==> config.mk <==
export PLATFORM = ihp-sg13g2
export DESIGN_NAME = lanectrl_pause_gen
export DESIGN_NICKNAME = d
export VERILOG_FILES = /design/src/rtl/lanectrl_pause_pkg.sv /design/src/rtl/lanectrl_pause_timer.sv /design/src/rtl/lanectrl_pause_gen.sv
export SDC_FILE = /design/constraint.sdc
export NUM_CORES = 1
export LEC_CHECK = 0
export BUFFER_PORTS_ARGS = -buffer_cell sg13g2_buf_2
export CAP_MARGIN = 25
export CORE_UTILIZATION = 37
export DETAILED_ROUTE_END_ITERATION = 8
export GPL_TIMING_DRIVEN = 1
export PLACE_DENSITY = 0.62
export SYNTH_ARGS = -nofsm -noshare
export SYNTH_HDL_FRONTEND = slang
export SYNTH_SLANG_ARGS = --single-unit
==> constraint.sdc <==
create_clock -name CLK -period 1.1 [get_ports CLK]
set_input_delay 0.33 -clock CLK [delete_from_list [all_inputs] [get_ports CLK]]
set_output_delay 0.33 -clock CLK [all_outputs]
set_load 0.02 [all_outputs]
==> src/rtl/lanectrl_pause_pkg.sv <==
// lanectrl_pause_pkg: shared states, default timing and timer sizing for the clock-pause initiator
package lanectrl_pause_pkg;

    typedef enum logic [2:0] {IDLE, SETUP, LOAD, HOLD, RELEASE, ACK, WAIT_LOW} pause_state_t;

    localparam int DEF_PRE_CYCLES  = 4;
    localparam int DEF_HOLD_CYCLES = 2;
    localparam int DEF_POST_CYCLES = 4;
    localparam int MIN_PRE_CYCLES  = 3;
    localparam int MIN_HOLD_CYCLES = 1;
    localparam int MIN_POST_CYCLES = 1;

    // Timer must hold the largest reload value (count-1); never narrower than one bit.
    function automatic int timer_width(input int pre, input int hold, input int post);
        int m;
        m = (pre > hold) ? pre : hold;
        m = (m > post) ? m : post;
        return (m < 2) ? 1 : $clog2(m);
    endfunction

endpackage

==> src/rtl/lanectrl_pause_timer.sv <==
// lanectrl_pause_timer: loadable down-counter with zero flag, shared by all timed phases
module lanectrl_pause_timer #(
    parameter int W = 2
) (
    input  logic         CLK,
    input  logic         RESET,
    input  logic         load,
    input  logic [W-1:0] load_val,
    input  logic         dec,
    output logic         zero
);

    logic [W-1:0] cnt;

    assign zero = (cnt == '0);

    // Reload wins over decrement; the counter idles at whatever value it last reached.
    always_ff @(posedge CLK or posedge RESET) begin
        if (RESET)
            cnt <= '0;
        else if (load)
            cnt <= load_val;
        else if (dec)
            cnt <= cnt - W'(1);
    end

endmodule

==> src/rtl/lanectrl_pause_gen.sv <==
// lanectrl_pause_gen: pauses the HS_IO clock, loads a new delay code, releases and acknowledges
module lanectrl_pause_gen
    import lanectrl_pause_pkg::*;
#(
    parameter int CODE_W      = 8,
    parameter int PRE_CYCLES  = DEF_PRE_CYCLES,
    parameter int HOLD_CYCLES = DEF_HOLD_CYCLES,
    parameter int POST_CYCLES = DEF_POST_CYCLES
) (
    input  logic              CLK,
    input  logic              RESET,
    input  logic              UPDATE_REQ,
    input  logic [CODE_W-1:0] CODE_IN,
    output logic              UPDATE_ACK,
    output logic              BUSY,
    output logic              HS_IO_CLK_PAUSE,
    output logic              DLY_LOAD,
    output logic [CODE_W-1:0] DLY_CODE
);

    localparam int TW = timer_width(PRE_CYCLES, HOLD_CYCLES, POST_CYCLES);
    localparam logic [TW-1:0] PRE_V  = TW'(PRE_CYCLES - 1);
    localparam logic [TW-1:0] HOLD_V = TW'(HOLD_CYCLES - 1);
    localparam logic [TW-1:0] POST_V = TW'(POST_CYCLES - 1);

    if (PRE_CYCLES < MIN_PRE_CYCLES) begin : g_pre_chk
        $error("PRE_CYCLES must be at least %0d", MIN_PRE_CYCLES);
    end
    if (HOLD_CYCLES < MIN_HOLD_CYCLES) begin : g_hold_chk
        $error("HOLD_CYCLES must be at least %0d", MIN_HOLD_CYCLES);
    end
    if (POST_CYCLES < MIN_POST_CYCLES) begin : g_post_chk
        $error("POST_CYCLES must be at least %0d", MIN_POST_CYCLES);
    end

    pause_state_t      state, state_n;
    logic              ack_n, busy_n, pause_n, load_n;
    logic [CODE_W-1:0] code_n, shadow, shadow_n;
    logic              t_load, t_dec, t_zero;
    logic [TW-1:0]     t_val;

    lanectrl_pause_timer #(.W(TW)) u_timer (
        .CLK      (CLK),
        .RESET    (RESET),
        .load     (t_load),
        .load_val (t_val),
        .dec      (t_dec),
        .zero     (t_zero)
    );

    // Next state, next registered outputs and timer control.
    always_comb begin
        state_n  = state;
        ack_n    = 1'b0;
        load_n   = 1'b0;
        busy_n   = BUSY;
        pause_n  = HS_IO_CLK_PAUSE;
        code_n   = DLY_CODE;
        shadow_n = shadow;
        t_load   = 1'b0;
        t_dec    = 1'b0;
        t_val    = '0;
        case (state)
            IDLE: if (UPDATE_REQ) begin
                shadow_n = CODE_IN;
                pause_n  = 1'b1;
                busy_n   = 1'b1;
                t_load   = 1'b1;
                t_val    = PRE_V;
                state_n  = SETUP;
            end
            SETUP: if (t_zero) begin
                code_n  = shadow;
                load_n  = 1'b1;
                state_n = LOAD;
            end else t_dec = 1'b1;
            LOAD: begin
                t_load  = 1'b1;
                t_val   = HOLD_V;
                state_n = HOLD;
            end
            HOLD: if (t_zero) begin
                pause_n = 1'b0;
                t_load  = 1'b1;
                t_val   = POST_V;
                state_n = RELEASE;
            end else t_dec = 1'b1;
            RELEASE: if (t_zero) begin
                ack_n   = 1'b1;
                state_n = ACK;
            end else t_dec = 1'b1;
            ACK: state_n = WAIT_LOW;
            WAIT_LOW: if (!UPDATE_REQ) begin
                busy_n  = 1'b0;
                state_n = IDLE;
            end
            default: state_n = IDLE;
        endcase
    end

    // State and all outputs are registered; reset aborts any pause immediately.
    always_ff @(posedge CLK or posedge RESET) begin
        if (RESET) begin
            state           <= IDLE;
            UPDATE_ACK      <= 1'b0;
            BUSY            <= 1'b0;
            HS_IO_CLK_PAUSE <= 1'b0;
            DLY_LOAD        <= 1'b0;
            DLY_CODE        <= '0;
            shadow          <= '0;
        end else begin
            state           <= state_n;
            UPDATE_ACK      <= ack_n;
            BUSY            <= busy_n;
            HS_IO_CLK_PAUSE <= pause_n;
            DLY_LOAD        <= load_n;
            DLY_CODE        <= code_n;
            shadow          <= shadow_n;
        end
    end

endmodule

==> ihp-sg13g2_excerpts/config.mk <==
# From ihp-sg13g2/config.mk (excerpt)
# A value set with ?= is a default, which the design's own settings replace.
export DONT_USE_CELLS += \
sg13g2_lgcp_1 \
sg13g2_sighold \
sg13g2_slgcp_1 \
sg13g2_dfrbp_2
export CORE_MARGIN ?= 17.5
export PLACE_DENSITY ?= 0.65
export MIN_ROUTING_LAYER    ?= Metal2
export MAX_ROUTING_LAYER    ?= Metal5
==> ihp-sg13g2_excerpts/tech.lef <==
# From ihp-sg13g2/lef/sg13g2_tech.lef (excerpt)
LAYER Metal2
  TYPE ROUTING ;
  DIRECTION VERTICAL ;
  PITCH 0.48 ;
  WIDTH 0.20 ;
END Metal2
LAYER Metal3
  TYPE ROUTING ;
  DIRECTION HORIZONTAL ;
  PITCH 0.42 ;
  WIDTH 0.20 ;
END Metal3
LAYER Metal4
  TYPE ROUTING ;
  DIRECTION VERTICAL ;
  PITCH 0.48 ;
  WIDTH 0.20 ;
END Metal4
LAYER Metal5
  TYPE ROUTING ;
  DIRECTION HORIZONTAL ;
  PITCH 0.42 ;
  WIDTH 0.20 ;
END Metal5
# From ihp-sg13g2/lef/sg13g2_stdcell.lef (excerpt)
SITE CoreSite
  CLASS CORE ;
  SIZE 0.48 BY 3.78 ;
END CoreSite
==> ihp-sg13g2_excerpts/setRC.tcl <==
# From ihp-sg13g2/setRC.tcl (excerpt)
# kohm/um and pF/um, for estimates until the routed wires are extracted.
set_layer_rc -layer Metal2 -resistance 2.53519E-03 -capacitance 1.69121E-04
set_layer_rc -layer Metal3 -resistance 1.54329E-03 -capacitance 1.82832E-04
set_layer_rc -layer Metal4 -resistance 6.31424E-04 -capacitance 1.66454E-04
set_layer_rc -layer Metal5 -resistance 6.84051E-04 -capacitance 8.57431E-05
set_wire_rc -signal -resistance 2.07259E-03 -capacitance 1.73072E-04
set_wire_rc -clock -resistance 2.48603E-03 -capacitance 1.44812E-04
==> ihp-sg13g2_excerpts/cells.lib <==
/* Parts of the Liberty data used for synthesis and timing (excerpt, values as in the source). It
   holds, for a selection of cell families, the type with the most total area after synthesis of the
   first run. Some cells of the worst setup path after synthesis of the first run are included. Some
   of that path's arcs have their delay table, with only the index points near the path's slews and
   loads. Where several tables fit an arc's edges, the slowest sets its delay; tables that set no
   delay on this path are left out. Further tables are examples, with their first few index points
   only. Everything else is left out. */
/* ihp-sg13g2/lib/sg13g2_stdcell_typ_1p20V_25C.lib */
library (sg13g2_stdcell_typ_1p20V_25C) {
  delay_model : table_lookup;
  capacitive_load_unit (1,pf);
  leakage_power_unit : "1pW";
  time_unit : "1ns";
  voltage_unit : "1V";
  input_threshold_pct_fall : 50;
  input_threshold_pct_rise : 50;
  nom_temperature : 25;
  nom_voltage : 1.2;
  output_threshold_pct_fall : 50;
  output_threshold_pct_rise : 50;
  slew_lower_threshold_pct_fall : 20;
  slew_lower_threshold_pct_rise : 20;
  slew_upper_threshold_pct_fall : 80;
  slew_upper_threshold_pct_rise : 80;
  operating_conditions (sg13g2_stdcell_typ_1p20V_25C) {
    process : 1;
    temperature : 25;
    voltage : 1.2;
  }
  power_lut_template (POWER_7x7ds1) {
    variable_1 : input_transition_time;
    variable_2 : total_output_net_capacitance;
  }
  lu_table_template (TIMING_DELAY_7x7ds1) {
    variable_1 : input_net_transition;
    variable_2 : total_output_net_capacitance;
  }
  power_lut_template (passive_POWER_7x1ds1) {
    variable_1 : input_transition_time;
  }
  cell (sg13g2_dfrbpq_1) {
    area : 48.9888;
    cell_leakage_power : 510.516;
    pin (Q) {
      direction : "output";
      function : "IQ";
    }
    pin (CLK) {
      direction : "input";
      capacitance : 0.00276968;
      internal_power () {
        rise_power (passive_POWER_7x1ds1) {
          index_1 ("0.0186, 0.0966");
          values ( \
            "0.0110468, 0.0106605" \
          );
        }
      }
    }
    pin (D) {
      direction : "input";
      capacitance : 0.00141962;
    }
    pin (RESET_B) {
      direction : "input";
      capacitance : 0.00508666;
    }
    ff (IQ,IQN) {
      clear : "RESET_B'";
      clocked_on : "CLK";
      next_state : "D";
    }
  }
  cell (sg13g2_inv_2) {
    area : 7.2576;
    pin (Y) {
      direction : "output";
      function : "!(A)";
      timing () {
        related_pin : "A";
        timing_sense : negative_unate;
        timing_type : combinational;
        cell_fall (TIMING_DELAY_7x7ds1) {
          index_1 ("0.0186, 0.0966, 0.174");
          index_2 ("0.001, 0.0468, 0.078");
          values ( \
            "0.0173028, 0.0716669, 0.106156", \
            "0.0342181, 0.117249, 0.15504", \
            "0.0429622, 0.15119, 0.195612" \
          );
        }
      }
    }
    pin (A) {
      direction : "input";
      capacitance : 0.00567488;
    }
  }
  cell (sg13g2_mux2_1) {
    area : 18.144;
    cell_leakage_power : 246.339;
    pin (X) {
      direction : "output";
      function : "(!S*A0)+(S*A1)";
      timing () {
        related_pin : "S";
        timing_sense : negative_unate;
        timing_type : combinational;
        when : "(A0 * !A1)";
        cell_rise (TIMING_DELAY_7x7ds1) {
          index_1 ("0.0186, 0.0966, 0.174");
          index_2 ("0.001, 0.0234");
          values ( \
            "0.115562, 0.184804", \
            "0.148863, 0.218209", \
            "0.169573, 0.238893" \
          );
        }
      }
      internal_power () {
        related_pin : "S";
        rise_power (POWER_7x7ds1) {
          index_1 ("0.0186, 0.0966, 0.174");
          index_2 ("0.001, 0.0234, 0.039");
          values ( \
            "0.00907677, 0.00945737, 0.00948487", \
            "0.00898543, 0.00934673, 0.00940513", \
            "0.00895423, 0.00924473, 0.00930633" \
          );
        }
      }
    }
    pin (A0) {
      direction : "input";
      capacitance : 0.00278055;
    }
    pin (A1) {
      direction : "input";
      capacitance : 0.00288461;
    }
    pin (S) {
      direction : "input";
      capacitance : 0.00505031;
    }
  }
  cell (sg13g2_nand2_2) {
    area : 10.8864;
    pin (Y) {
      direction : "output";
      function : "!(A*B)";
      timing () {
        related_pin : "A";
        timing_sense : negative_unate;
        timing_type : combinational;
        cell_fall (TIMING_DELAY_7x7ds1) {
          index_1 ("0.0186, 0.0966");
          index_2 ("0.001, 0.0468");
          values ( \
            "0.027759, 0.128487", \
            "0.0486642, 0.169885" \
          );
        }
      }
    }
    pin (A) {
      direction : "input";
      capacitance : 0.00559162;
    }
    pin (B) {
      direction : "input";
      capacitance : 0.00571313;
    }
  }
  cell (sg13g2_nor2_1) {
    area : 7.2576;
    pin (Y) {
      direction : "output";
      function : "!(A+B)";
      timing () {
        related_pin : "B";
        timing_sense : negative_unate;
        timing_type : combinational;
        cell_rise (TIMING_DELAY_7x7ds1) {
          index_1 ("0.0186, 0.0966");
          index_2 ("0.001, 0.0234");
          values ( \
            "0.0354437, 0.167884", \
            "0.0583183, 0.203188" \
          );
        }
      }
    }
    pin (A) {
      direction : "input";
      capacitance : 0.00304068;
    }
    pin (B) {
      direction : "input";
      capacitance : 0.00291906;
    }
  }
  cell (sg13g2_o21ai_1) {
    area : 9.072;
    cell_leakage_power : 126.64;
    pin (Y) {
      direction : "output";
      function : "!((A1+A2)*B1)";
    }
    pin (A1) {
      direction : "input";
      capacitance : 0.00337155;
    }
    pin (A2) {
      direction : "input";
      capacitance : 0.0033406;
    }
    pin (B1) {
      direction : "input";
      capacitance : 0.00320963;
    }
  }
}
# --- Word level (Yosys, flattened, before mapping) ---
# Cells that the tools add are included.
totals:
  register_bits: 25
  latchBits: 0
  ram_bits: 0
  mem_bits_ro: 0
  in_bits: 11
  elab_cells: 54
  memories: 0
classes:
  n_addsub: 1
  n_mul: 0
  div: 0
  order_cmp: 0
  eq_ne: 11
  shift: 0
  n_mux: 23
  bitwise: 0
  reduce_logical: 11
ops:
  columns: ["cell", "n"]
  rows:
  - ["$pmux W3 S7", 1]
  - ["$mux W3", 5]
  - ["$ne A2 B2 Y1 const B", 5]
  - ["$eq A3 B3 Y1 const B", 3]
  - ["$mux W1", 9]
  - ["$mux W2", 4]
  - ["$eq A3 B2 Y1 const B", 2]
  - ["$pmux W2 S3", 1]
  - ["$reduce_and A3 Y1", 2]
  - ["$reduce_bool A2 Y1", 3]
  - ["$reduce_and A5 Y1", 1]
  - ["$pmux W1 S2", 2]
  - ["$reduce_and A2 Y1", 2]
  - ["$eq A3 B1 Y1 const B", 1]
  - ["$logic_not A3 Y1", 1]
  - ["$pmux W1 S3", 1]
  - ["$reduce_or A3 Y1", 1]
  - ["$logic_not A2 Y1", 1]
  - ["$sub A2 B1 Y2 const B", 1]

# --- Longest topological paths before layout ---
# Gate-level depths: netlist of the first run.
logic_depth:
  depth_word: 5
  ltp_mapped: 5

# --- By module ---
# A second synthesis of the first run with hierarchy kept.
unflattened:
  cells_unflattened: 89
  area_unflattened_um2: 1983.1
by_module_without_submodules:
  columns: ["mod", "n_inst", "cells_each", "area_each_um2", "seq_area_each_um2"]
  rows:
  - ["lanectrl_pause_gen", 1, 78, 1798.0, 1126.7]
  - ["lanectrl_pause_timer", 1, 11, 185.1, 98.0]

# --- Worst setup path before layout of the first run ---
# Ideal clock, no wire load.
synth_path:
  kind: "input to register"
  from: "in UPDATE_REQ"
  to: "reg shadow[0]"
  setup_ns: 0.118
  t_arrival_ns: 0.743
  required_ns: 0.982
  path_slack_ns: 0.240
  path_stages: 4
  n_path_buf: 0
  path_cell_list: "inv_2 -> nor2_1 -> nand2_2 -> mux2_1"
synth_between:
  elab_chain_len: 1
synth_rtl:
  columns: ["element", "line_no", "source"]
  rows:
  - ["start, declared", "lanectrl_pause_gen.sv:12", "input logic UPDATE_REQ,"]
  - ["$reduce_and A2 Y1 (no source line)", null, null]
  - ["end signal, assigned", "lanectrl_pause_gen.sv:118", "shadow <= shadow_n;"]
  - ["end, declared", "lanectrl_pause_gen.sv:38", "logic [CODE_W-1:0] code_n, shadow, shadow_n;"]
# No other way between the ends.
# A chain may end at the register's enable or synchronous reset.

# --- Worst setup path in the final report of the first run ---
layout_path:
  from: "reg state[1]"
  to: "reg DLY_CODE[7]"
layout_between:
  elab_chain_len: 2
layout_rtl:
  columns: ["element", "line_no", "source"]
  rows:
  - ["start, declared", "lanectrl_pause_gen.sv:36", "pause_state_t state, state_n;"]
  - ["start signal, assigned", "lanectrl_pause_gen.sv:112", "state <= state_n;"]
  - ["$eq A3 B1 Y1", "lanectrl_pause_gen.sv:63", "case (state)"]
  - ["$reduce_and A2 Y1 (no source line)", null, null]
  - ["end signal, assigned", "lanectrl_pause_gen.sv:117", "DLY_CODE <= code_n;"]
  - ["end, declared", "lanectrl_pause_gen.sv:18", "output logic [CODE_W-1:0] DLY_CODE"]
# No other way between the ends.

# --- The excerpt's cells in the synthesized netlist of the first run ---
synth_cell_usage:
  columns: ["lib_cell", "n", "area_um2"]
  rows:
  - ["dfrbpq_1", 25, 1224.7]
  - ["mux2_1", 16, 290.3]
  - ["o21ai_1", 9, 81.6]
  - ["nor2_1", 4, 29.0]
  - ["nand2_2", 1, 10.9]
  - ["inv_2", 1, 7.3]
  - ["other types (18)", 39, 375.5]
  - ["total", 95, 2019.4]

# --- Worst setup path after synthesis of the first run, arc by arc ---
# Ideal clock, no wire load.
synth_launch:
  kind: "input to register"
  input_arrival_ns: 0.3300
synth_path_arcs:
  columns: ["lib_cell", "arc", "edge_in_out", "input_slew_ns", "load_pF", "cell_delay_ns", "out_arrival_ns"]
  rows:
  - ["inv_2", "A to Y", "rise to fall", 0.0000, 0.0089, 0.0214, 0.3514]
  - ["nor2_1", "B to Y", "fall to rise", 0.0165, 0.0088, 0.0807, 0.4321]
  - ["nand2_2", "A to Y", "rise to fall", 0.0934, 0.0400, 0.1504, 0.5826]
  - ["mux2_1", "S to X", "fall to rise", 0.1336, 0.0014, 0.1600, 0.7426]
synth_capture:
  t_arrival_ns: 0.7426
  required_ns: 0.9822
  path_slack_ns: 0.2396

==> results of run 1 <==
## state kept, by name, indices dropped and copies added, names as in the netlist
register / count
BUSY: 1
HS_IO_CLK_PAUSE: 1
shadow: 8
state: 3
DLY_CODE: 8
UPDATE_ACK: 1
u_timer.cnt: 2
DLY_LOAD: 1
## routing by layer
layer | part of all wire, % | up-vias | routed length, µm
Metal1 | - | 420 | -
Metal2 | 56 | 332 | 1790
Metal3 | 43 | 6 | 1390
Metal4 | 0.47 | 0 | 15
Metal5 | 0 | - | 0
## kinds of logic (layout without fill, tap and decap cells)
kind of cell | Yosys count | after routing | share of synthesized area (%)
multiplexers | 16 | 16 | 14.4
buffers and inverters | 11 | 47 | 4.58
AND/OR/NAND/NOR | 27 | 27 | 12.5
AO/OA/AOI/OAI | 16 | 16 | 7.90
flip-flops | 25 | 25 | 60.6
## final cells by class
| cell class | count | area (µm²) |
|---|---|---|
| fillers | 332 | 2940 |
| repair buffers | 32 | 279 |
| flip-flops and latches | 25 | 1220 |
| inverters | 7 | 39.9 |
| clock inverters | 3 | 16.3 |
| clock buffers | 5 | 72.6 |
| multi-input cells | 59 | 702 |
## placed cells by master (no fill, tap or decap)
master    instances
a21oi_1           3
a221oi_1          2
a22oi_1           2
and3_1            1
and4_1            1
buf_1             6
buf_2            26
buf_4             5
dfrbpq_1         25
inv_1             9
inv_2             1
mux2_1           16
nand2_1           5
nand2_2           1
nand2b_1          2
nand3_1           4
nand4_1           1
nor2_1            4
nor2_2            3
nor2b_1           2
nor4_1            1
o21ai_1           9
or2_1             1
or3_1             1
## worst max-delay path by stage
stage | slack, ps | to | cells past startpoint | from
5_1_grt | 80 | DLY_CODE[7] | 4 | state[1]
4_1_cts | 140 | DLY_CODE[7] | 4 | state[1]
6_report | 130 | DLY_CODE[7] | 4 | state[1]
3_5_place_dp | 40 | shadow[7] | 5 | UPDATE_REQ
2_1_floorplan | 130 | BUSY | 1 | RESET
3_3_place_gp | 90 | shadow[6] | 5 | UPDATE_REQ
## power breakdown
part	total, mW	internal [mW]	switching (mW)
Combinational	0.935	0.480	0.455
Clock	0.372	0.176	0.196
Sequential	1.98	1.79	0.195
Total	3.29	2.45	0.846
## stage by stage
stage / total power [mW] / utilization [%]
3_5_place_dp: 2.94 / 42.6
5_1_grt: 3.48 / 44.3
4_1_cts: 3.32 / 44.3
2_1_floorplan: 2.67 / -
6_report: 3.29 / 44.3
3_3_place_gp: 2.91 / 42.6
==> metrics.yaml, run 1 <==
run_status:
  status: "finished clean"
global_route:
  grt_pass1_wl_um: 5310
  use_metal3_pct: 6.18
  grtUsageTotal_pct: 4.04
  antenna_found_initial: 0
  metal2_usage_pct: 10.6
  busiest_layer: "Metal2"
  metal4_usage_pct: 0
  grt_max_degree: 9
  grt_pass1_vias: 843
  overflow: 0
floorplan:
  tap_cells: 0
  core-area_um2: 5270
  rows: 19
  start_util_pct: 38.3
  die_h_um: 109
  die_x_um: 109
  io_pins: 23
  dieArea_um2: 11900
setup_path:
  slowest_delay_ps: 240
  crit_path_start_kind: "flip-flop"
  worst-path-buf-inv: 1
  critPathRequiredTime_ps: 1170
  cp_max_fo: 8
  worst_setup_path_end_kind: "flip-flop"
  reg2regPathDepth: 4
  critical-path-top-delay-family: "simple AND/OR/NAND/NOR gates"
  r2r-start: "state[1]"
  path_cells: "nor2_2 -> nand3_1 -> buf_2 -> mux2_1"
  reg2reg_to: "DLY_CODE[7]"
  crit_arrival_ps: 1040
  rrSetupSlack_ps: 130
  slowest_stage: "dfrbpq_1"
  setup.worst_path.class: "flip-flop to flip-flop"
pwr:
  max-vdd-ir-drop_uv: 4150
  leakagePower_nw: 194
  power.density_nw_per_um2: 1410
worst_hold_path:
  hold-path-endpoint: "DLY_CODE[3]"
  hp-class: "flip-flop to flip-flop"
  hold-path-cell-count: 1
  holdCritStartpoint: "shadow[3]"
placement:
  place_ws_ps: 42.3
  dp_hpwl_um: 2470
  place.gp.congestion: 0.490
  placed_area_um2: 2250
  portBuffers: 22
  dp.cells: 123
synthesis:
  yosysWarnings: 1
  yosys-top-cells-count: "dfrbpq_1 (25), mux2_1 (16), o21ai_1 (9)"
  synth_area_leaders: "dfrbpq_1 (61%), mux2_1 (14%), o21ai_1 (4.0%)"
  synth_seq_cells: 25
  post-synth-top-count-cell: "dfrbpq_1"
  synth_fp_nets: 106
  avgSynthCellArea_um2: 21.3
  synthCells: 95
  ys_seq_area_share_pct: 60.6
  synth_ff_type: "dfrbpq_1"
  yosys.cell_types.count: 24
  synth.largest_area_cell: "dfrbpq_1"
  syn_area_um2: 2020
  synth.top_cell.area_share_pct: 60.6
cts:
  path_clk_slew_ps: 50
  postCtsSetupBuffers: 0
  clockBufferDepth: 2
  worstSkewPairLatency_ps: 190
  cts-resized-gates: 0
  cts_hold_buf: 0
  cts_max_level: 2
  clockRootBuffer: "buf_4"
  cts-buffers-inserted: 5
  clock-sinks: 25
  cts_tree: "done"
cells_and_area:
  layoutNonFillerInstCount: 131
  syn_to_final_growth_pct: 15.6
  drive_gt1_share_pct: 27.5
  antenna_cells: 0
  final_nets: 141
  final_area_um2: 2340
sta:
  whs_ps: 320
  fin_crit_ps: 969
  worstMarginPinSlew_ps: 179
  max_freq_mhz: 1030
  setup_viol: 0
  slew_viol_final: 0
  drv_fanout: 0
  clock_skew_ps: 5.69
  rsz0062_at_grt: "false"
  finalCritPeriodShare_pct: 88.1
  setup_tns_ps: 0
  relSlewSlack_pct: 92.9
  setup_slack_ps: 131
  hold_viol: 0
drt:
  drt-initial-drc-count: 31
  num_vias: 758
  routed_via_density: 5.79
  firstDrtPassIters: 4
  wl_per_cell_um: 24.4
  routed_wl_um: 3200
  antenna_left: 0
  drc_errors: 0
job:
  timing.max_cap.violations: 0
Note: power is estimated with default switching activity, not from simulation.
==> inputs of run 2 (changes only) <==
--- a/config.mk
+++ b/config.mk
@@ -5,12 +5,14 @@
 export SDC_FILE = /design/constraint.sdc
 export NUM_CORES = 1
 export LEC_CHECK = 0
+export ABC_AREA = 1
 export BUFFER_PORTS_ARGS = -buffer_cell sg13g2_buf_2
 export CAP_MARGIN = 25
 export CORE_UTILIZATION = 37
 export DETAILED_ROUTE_END_ITERATION = 8
 export GPL_TIMING_DRIVEN = 1
 export PLACE_DENSITY = 0.62
+export SLEW_MARGIN = 10
 export SYNTH_ARGS = -nofsm -noshare
 export SYNTH_HDL_FRONTEND = slang
 export SYNTH_SLANG_ARGS = --single-unit
==> constraint.sdc (replaced) <==
create_clock -name CLK -period 1.1 [get_ports CLK]
set_input_delay 0.055 -clock CLK [delete_from_list [all_inputs] [get_ports CLK]]
set_output_delay 0.055 -clock CLK [all_outputs]
set_load 0.02 [all_outputs]
==> run 2 against run 1 <==
  * First-iteration DRC count grew to 4.3 times the previous value
  * Critical endpoint is now DLY_CODE[2]
  * Core utilization shrank 0.16 points
  * Die area decreased by 0.72%
  * Register-to-register slack barely moved
  * Non-clock buffer count unchanged
  * Combinational power grew 5.1%
  * Highest routed layer unchanged
==> metrics.yaml, run 2 <==
placement:
  dp_hpwl_um: 2500  # +1.2%
  portBuffers: 22  # unchanged
  place.gp.congestion: 0.480  # -2.1%
cts:
  cts_tree: "done"
  cts_max_level: 2  # unchanged
  worstSkewPairLatency_ps: 200  # about the same
  clockRootBuffer: "buf_4"
  cts_hold_buf: 0  # unchanged
  cts-buffers-inserted: 5  # unchanged
  clockBufferDepth: 2  # unchanged
  path_clk_slew_ps: 50  # about the same
  clock-sinks: 25  # unchanged
job:
  timing.max_cap.violations: 0  # unchanged
synthesis:
  synth_compound_area_share_pct: 3.90  # -4.0 points
  synth_seq_cells: 25  # unchanged
  ys_seq_area_share_pct: 61.3  # +0.66 points
  synthSimpleGateAreaFrac_pct: 14.8  # +2.3 points
  synth.top_cell.area_share_pct: 61.3  # +0.66 points
  synthXorXnorAreaFrac_pct: 0  # unchanged
  synthCells: 97  # +2.1%
  yosysWarnings: 1  # unchanged
  synth.largest_area_cell: "dfrbpq_1"
  synth_area_leaders: "dfrbpq_1 (61%), mux2_1 (11%), nand2_1 (6.2%)"
  syn_area_um2: 2000  # -1.1%
  post-synth-top-count-cell: "dfrbpq_1"
  synth_comb_area_leader: "simple AND/OR/NAND/NOR gates"
  synth_ff_type: "dfrbpq_1"
  avgSynthCellArea_um2: 20.6  # -3.1%
  yosys.cell_types.count: 18  # -25%
  muxShareOfSynthArea_pct: 12.9  # -1.5 points
  yosys-top-cells-count: "dfrbpq_1 (25), nand2_1 (17), mux2_1 (12)"
  synth_fp_nets: 108  # +1.9%
sta:
  worstMarginPinSlew_ps: 234  # +54.6 ps
  fin_crit_ps: 979  # +9.54 ps
  relSlewSlack_pct: 90.7  # -2.2 points
  finalCritPeriodShare_pct: 89.0  # +0.87 points
  clock_skew_ps: 7.08  # +1.39 ps
  drv_fanout: 0  # unchanged
  setup_tns_ps: 0  # unchanged
  max_freq_mhz: 1020  # -0.98%
  whs_ps: 38.0  # -282 ps
  hold_viol: 0  # unchanged
  setup_viol: 0  # unchanged
  rsz0062_at_grt: "false"
  slew_viol_final: 0  # unchanged
floorplan:
  die_h_um: 108  # -0.36%
  dieArea_um2: 11800  # -0.72%
  start_util_pct: 38.1  # -0.16 points
  io_pins: 23  # unchanged
  rows: 19  # unchanged
  core-area_um2: 5240  # -0.65%
  tap_cells: 0  # unchanged
  die_x_um: 108  # -0.36%
setup_path:
  critical-path-top-delay-family: "flip-flops"
  worst-path-buf-inv: 2  # +1
  rrSetupSlack_ps: 120  # about the same
  critPathRequiredTime_ps: 1180  # about the same
  slowest_stage: "dfrbpq_1"
  slowest_delay_ps: 240  # about the same
  cp_max_fo: 6  # -2
  crit_path_start_kind: "flip-flop"
  worst_setup_path_end_kind: "flip-flop"
  reg2reg_to: "DLY_CODE[2]"
  r2r-start: "state[2]"
  reg2regPathDepth: 5  # +1
  crit_arrival_ps: 1060  # +20 ps
  setup.worst_path.class: "flip-flop to flip-flop"
  path_cells: "inv_1 -> nand2_1 -> nor3_2 -> buf_2 -> mux2_1"
worst_hold_path:
  hp-class: "primary input to flip-flop"
  holdCritStartpoint: "CODE_IN[7]"
  hold-path-cell-count: 3  # +2
  hold-path-endpoint: "shadow[7]"
global_route:
  grt_pass1_vias: 792  # -6.0%
  antenna_found_initial: 0  # unchanged
  grt_max_degree: 9  # unchanged
  grtUsageTotal_pct: 4.23  # +0.18 points
  overflow: 0  # unchanged
  grt_pass1_wl_um: 5270  # -0.68%
drt:
  wl_per_cell_um: 24.3  # -0.53%
  routed_via_density: 5.63  # -2.8%
  antenna_left: 0  # unchanged
  drt-initial-drc-count: 134  # +330%
  num_vias: 754  # -0.53%
  firstDrtPassIters: 4  # unchanged
  drc_errors: 0  # unchanged
  routed_wl_um: 3250  # +1.8%
pwr:
  max-vdd-ir-drop_uv: 15800  # +280%
  power_mw: 3.35  # +1.8%
  power.density_nw_per_um2: 1450  # +2.9%
  leakagePower_nw: 195  # +0.59%
cells_and_area:
  drive_gt1_share_pct: 29.9  # +2.4 points
  layout_commonest_cell: "buf_2"
  antenna_cells: 0  # unchanged
  syn_to_final_growth_pct: 15.7  # about the same
  final_nets: 144  # +2.1%
  final_cell_mix: "buf_2 (25), dfrbpq_1 (24), nand2_1 (17)"
  reg_top3: "DLY_CODE x8, shadow x8, state x3"
run_status:
  status: "finished clean"
## run 2: layout make-up
cell class	count	area [µm²]
Fill cell	319	2930
Clock inverter	3	16.3
Multi-Input combinational cell	57	631
Sequential cell	25	1230
Timing Repair Buffer	32	294
Inverter	12	70.8
Clock buffer	5	72.6
## run 2: what timing repair did
action / 4_1_cts / 5_1_grt
gates resized for setup: 0 / 3
endpoints found under the setup margin: 0 / 8
setup buffers: 0 / 1
## run 2: worst max path at each step
stage               startpoint           to  slack, ps  depth (start not counted)
finish                state[2]  DLY_CODE[2]        120                          5
global route          state[2]  DLY_CODE[2]         30                          5
CTS                   state[2]  DLY_CODE[2]         80                          5
detailed placement    state[0]     state[0]        110                          7
global placement      state[0]     state[0]        160                          7
floorplan             state[0]    shadow[0]        260                          6
## run 2: logic make-up (layout without fill, tap and decap cells)
| family | after synthesis | count (layout) |
|---|---|---|
| multiplexers | 14 | 14 |
| flip-flops | 25 | 25 |
| AND/OR/NAND/NOR | 35 | 35 |
| buffers and inverters | 15 | 52 |
| AO/OA/AOI/OAI | 8 | 8 |
## run 2: through the flow
stage | std cells | instance area [µm²] | utilization [%] | worst slack, ps
3_5_place_dp | 125 | 2210 | 42.2 | 113
3_3_place_gp | 125 | 2210 | 42.2 | 157
4_1_cts | 133 | 2300 | 43.9 | 83.7
5_1_grt | 134 | 2310 | 44.1 | 27.7
2_1_floorplan | 97 | 2000 | - | 258
6_report | 134 | 2310 | 44.1 | 121
## run 2: power breakdown
part / total (mW) / switching [mW] / internal [mW]
clock network: 0.379 / 0.202 / 0.176
registers: 1.99 / 0.176 / 1.81
logic: 0.983 / 0.499 / 0.485
## run 2: worst reg2reg max path, delay by kind of cell, from the launching register on
kind,cells,stage delay [ps]
buffers and inverters,2,230
DFF,1,240
muxes,1,170
and+or+nand+nor,2,220
## run 2: routing by layer
layer | vias to the layer above | GRT usage (%) | wire length [µm]
Metal4 | 0 | 0 | 94
Metal1 | 411 | - | -
Metal2 | 325 | 11.7 | 1830
Metal3 | 18 | 6.00 | 1330
Metal5 | - | 0 | 0
==> inputs of run 3 (changes only) <==
--- a/config.mk
+++ b/config.mk
@@ -5,13 +5,13 @@
 export SDC_FILE = /design/constraint.sdc
 export NUM_CORES = 1
 export LEC_CHECK = 0
-export ABC_AREA = 1
 export BUFFER_PORTS_ARGS = -buffer_cell sg13g2_buf_2
 export CAP_MARGIN = 25
 export CORE_UTILIZATION = 37
 export DETAILED_ROUTE_END_ITERATION = 8
 export GPL_TIMING_DRIVEN = 1
-export PLACE_DENSITY = 0.62
+export PLACE_DENSITY = 0.63
+export SKIP_CTS_REPAIR_TIMING = 1
 export SLEW_MARGIN = 10
 export SYNTH_ARGS = -nofsm -noshare
 export SYNTH_HDL_FRONTEND = slang
==> run 3 against run 2 <==
  * Sequential share of layout area fell by 0.33 points
  * Setup slack got worse by 23 ps
  * Clock skew barely moved
  * Fmax fell by 2.3%
  * Register-to-register slack got worse by 20 ps
==> metrics.yaml, run 3 (same netlist as run 1, synthesis figures left out) <==
run_status:
  status: "finished clean"
setup_path:
  reg2reg_to: "u_timer.cnt[1]"
  rrSetupSlack_ps: 100  # -20 ps
  crit_arrival_ps: 1080  # +20 ps
  crit_path_start_kind: "flip-flop"
  critPathRequiredTime_ps: 1180  # about the same
  worst_setup_path_end_kind: "flip-flop"
  cp_max_fo: 7  # +1
  r2r-start: "state[2]"
  crit_start: "state[2]"
  setup.worst_path.class: "flip-flop to flip-flop"
  reg2regPathDepth: 5  # unchanged
placement:
  portBuffers: 22  # unchanged
  dp_hpwl_um: 2570  # +2.6%
  place.gp.congestion: 0.491  # +2.5%
  place_ws_ps: 78.8  # -34.0 ps
global_route:
  overflow: 0  # unchanged
  grt_pass1_wl_um: 5520  # +4.6%
  antenna_found_initial: 0  # unchanged
  grt_max_degree: 9  # unchanged
  grtUsageTotal_pct: 4.27  # +0.042 points
  grt_pass1_vias: 832  # +5.1%
cts:
  cts_max_level: 2  # unchanged
  cts_tree: "done"
  path_clk_slew_ps: 50  # about the same
  clock-sinks: 25  # unchanged
  clockBufferDepth: 2  # unchanged
  worstSkewPairLatency_ps: 200  # about the same
  clockRootBuffer: "buf_4"
  cts-buffers-inserted: 5  # unchanged
drt:
  wl_per_cell_um: 26.1  # +7.6%
  routed_via_density: 6.12  # +8.7%
  drc_errors: 0  # unchanged
  num_vias: 795  # +5.4%
  route.metal4.wl_um: 78  # -17%
  firstDrtPassIters: 4  # unchanged
  routed_wl_um: 3400  # +4.4%
  drt-initial-drc-count: 90  # -33%
  antenna_left: 0  # unchanged
  routed-wl-metal3_um: 1580  # +18%
  metal2Wirelength_um: 1740  # -4.7%
cells_and_area:
  final_cell_mix: "dfrbpq_1 (25), buf_2 (23), mux2_1 (16)"
  final_nets: 140  # -2.8%
  final_util_pct: 44.0  # -0.082 points
  antenna_cells: 0  # unchanged
  syn_to_final_growth_pct: 15.0
  layout_commonest_cell: "dfrbpq_1"
  reg_top3: "DLY_CODE x8, shadow x8, state x3"
  drive_gt1_share_pct: 25.4  # -4.5 points
worst_hold_path:
  holdCritStartpoint: "CODE_IN[1]"
  hold-path-endpoint: "shadow[1]"
  hp-class: "primary input to flip-flop"
  hold-path-cell-count: 2  # -1
sta:
  slew_viol_final: 0  # unchanged
  max_freq_mhz: 999  # -2.3%
  setup_slack_ps: 98.7  # -22.6 ps
  clock_skew_ps: 7.32  # +0.241 ps
  whs_ps: 41.0  # +2.95 ps
  rsz0062_at_grt: "false"
  worstMarginPinSlew_ps: 232  # -1.34 ps
  finalCritPeriodShare_pct: 91.0  # +2.1 points
  drv_fanout: 0  # unchanged
  setup_viol: 0  # unchanged
  fin_crit_ps: 1000  # +22.6 ps
  setup_tns_ps: 0  # unchanged
  hold_viol: 0  # unchanged
  relSlewSlack_pct: 90.7  # about the same
pwr:
  sw_frac_of_total_pct: 26.0  # -0.12 points
  p_int_mw: 2.44  # -1.4%
  p_clk_share_pct: 11.4  # about the same
  power_mw: 3.30  # -1.6%
  power.density_nw_per_um2: 1420  # -2.1%
  seqPwrFrac_pct: 59.4  # about the same
  max-vdd-ir-drop_uv: 6830  # -57%
  switchingPower_mw: 0.858  # -2.1%
  combPwrFrac_pct: 29.3  # about the same
  leakagePower_nw: 195  # -0.15%
floorplan:
  io_pins: 23  # unchanged
  die_x_um: 109  # +0.36%
  die_h_um: 109  # +0.36%
  dieArea_um2: 11900  # +0.73%
  rows: 19  # unchanged
  tap_cells: 0  # unchanged
  start_util_pct: 38.3  # +0.16 points
  core-area_um2: 5270  # +0.66%
job:
  timing.max_cap.violations: 0  # unchanged
run 3: cell types whose count changed in the layout (fill, tap and decap cells not counted), moves of 4 or more:
cell     previous run  this run
nand2_1            17         5
inv_1              14         9
o21ai_1             4         9
mux2_1             12        16
run 3: power by group through the flow:
stage / combinational, mW / clock, mW / sequential, mW
2_1_floorplan: 0.637 / 0 / 2.03
4_1_cts: 0.981 / 0.388 / 1.96
6_report: 0.966 / 0.375 / 1.96
3_3_place_gp: 0.941 / 0 / 1.96
3_5_place_dp: 0.965 / 0 / 1.98
5_1_grt: 1.08 / 0.431 / 2.00
run 3: metrics by stage:
stage | std cells | cell area [µm²]
2_1_floorplan | 95 | 2020
5_1_grt | 130 | 2320
6_report | 130 | 2320
4_1_cts | 130 | 2320
3_5_place_dp | 122 | 2230
3_3_place_gp | 122 | 2230
run 3: layer usage:
layer	part of all wire, %	track usage, %
Metal5	0	0
Metal4	2.3	0.202
Metal3	46	6.59
Metal2	51	10.9
run 3: worst max-delay path by stage:
stage | slack [ps] | end
finish | 100 | u_timer.cnt[1]
global route | 20 | u_timer.cnt[1]
CTS | 70 | DLY_CODE[0]
detailed placement | 80 | DLY_CODE[0]
global placement | 120 | DLY_CODE[1]
floorplan | 320 | DLY_CODE[0]
run 3: area by class of cell:
class / instances / area (µm²)
fillers: 324 / 2950
flip-flops and latches: 25 / 1220
multi-input cells: 59 / 702
repair buffers: 31 / 267
clock buffers: 5 / 72.6
inverters: 7 / 39.9
clock inverters: 3 / 16.3
run 3: worst max-delay path: stages, from the launching register on:
cell and delay, ps:
dfrbpq_1 250, buf_1 170, nand2b_1 150, o21ai_1 80, a22oi_1 90, and4_1 150
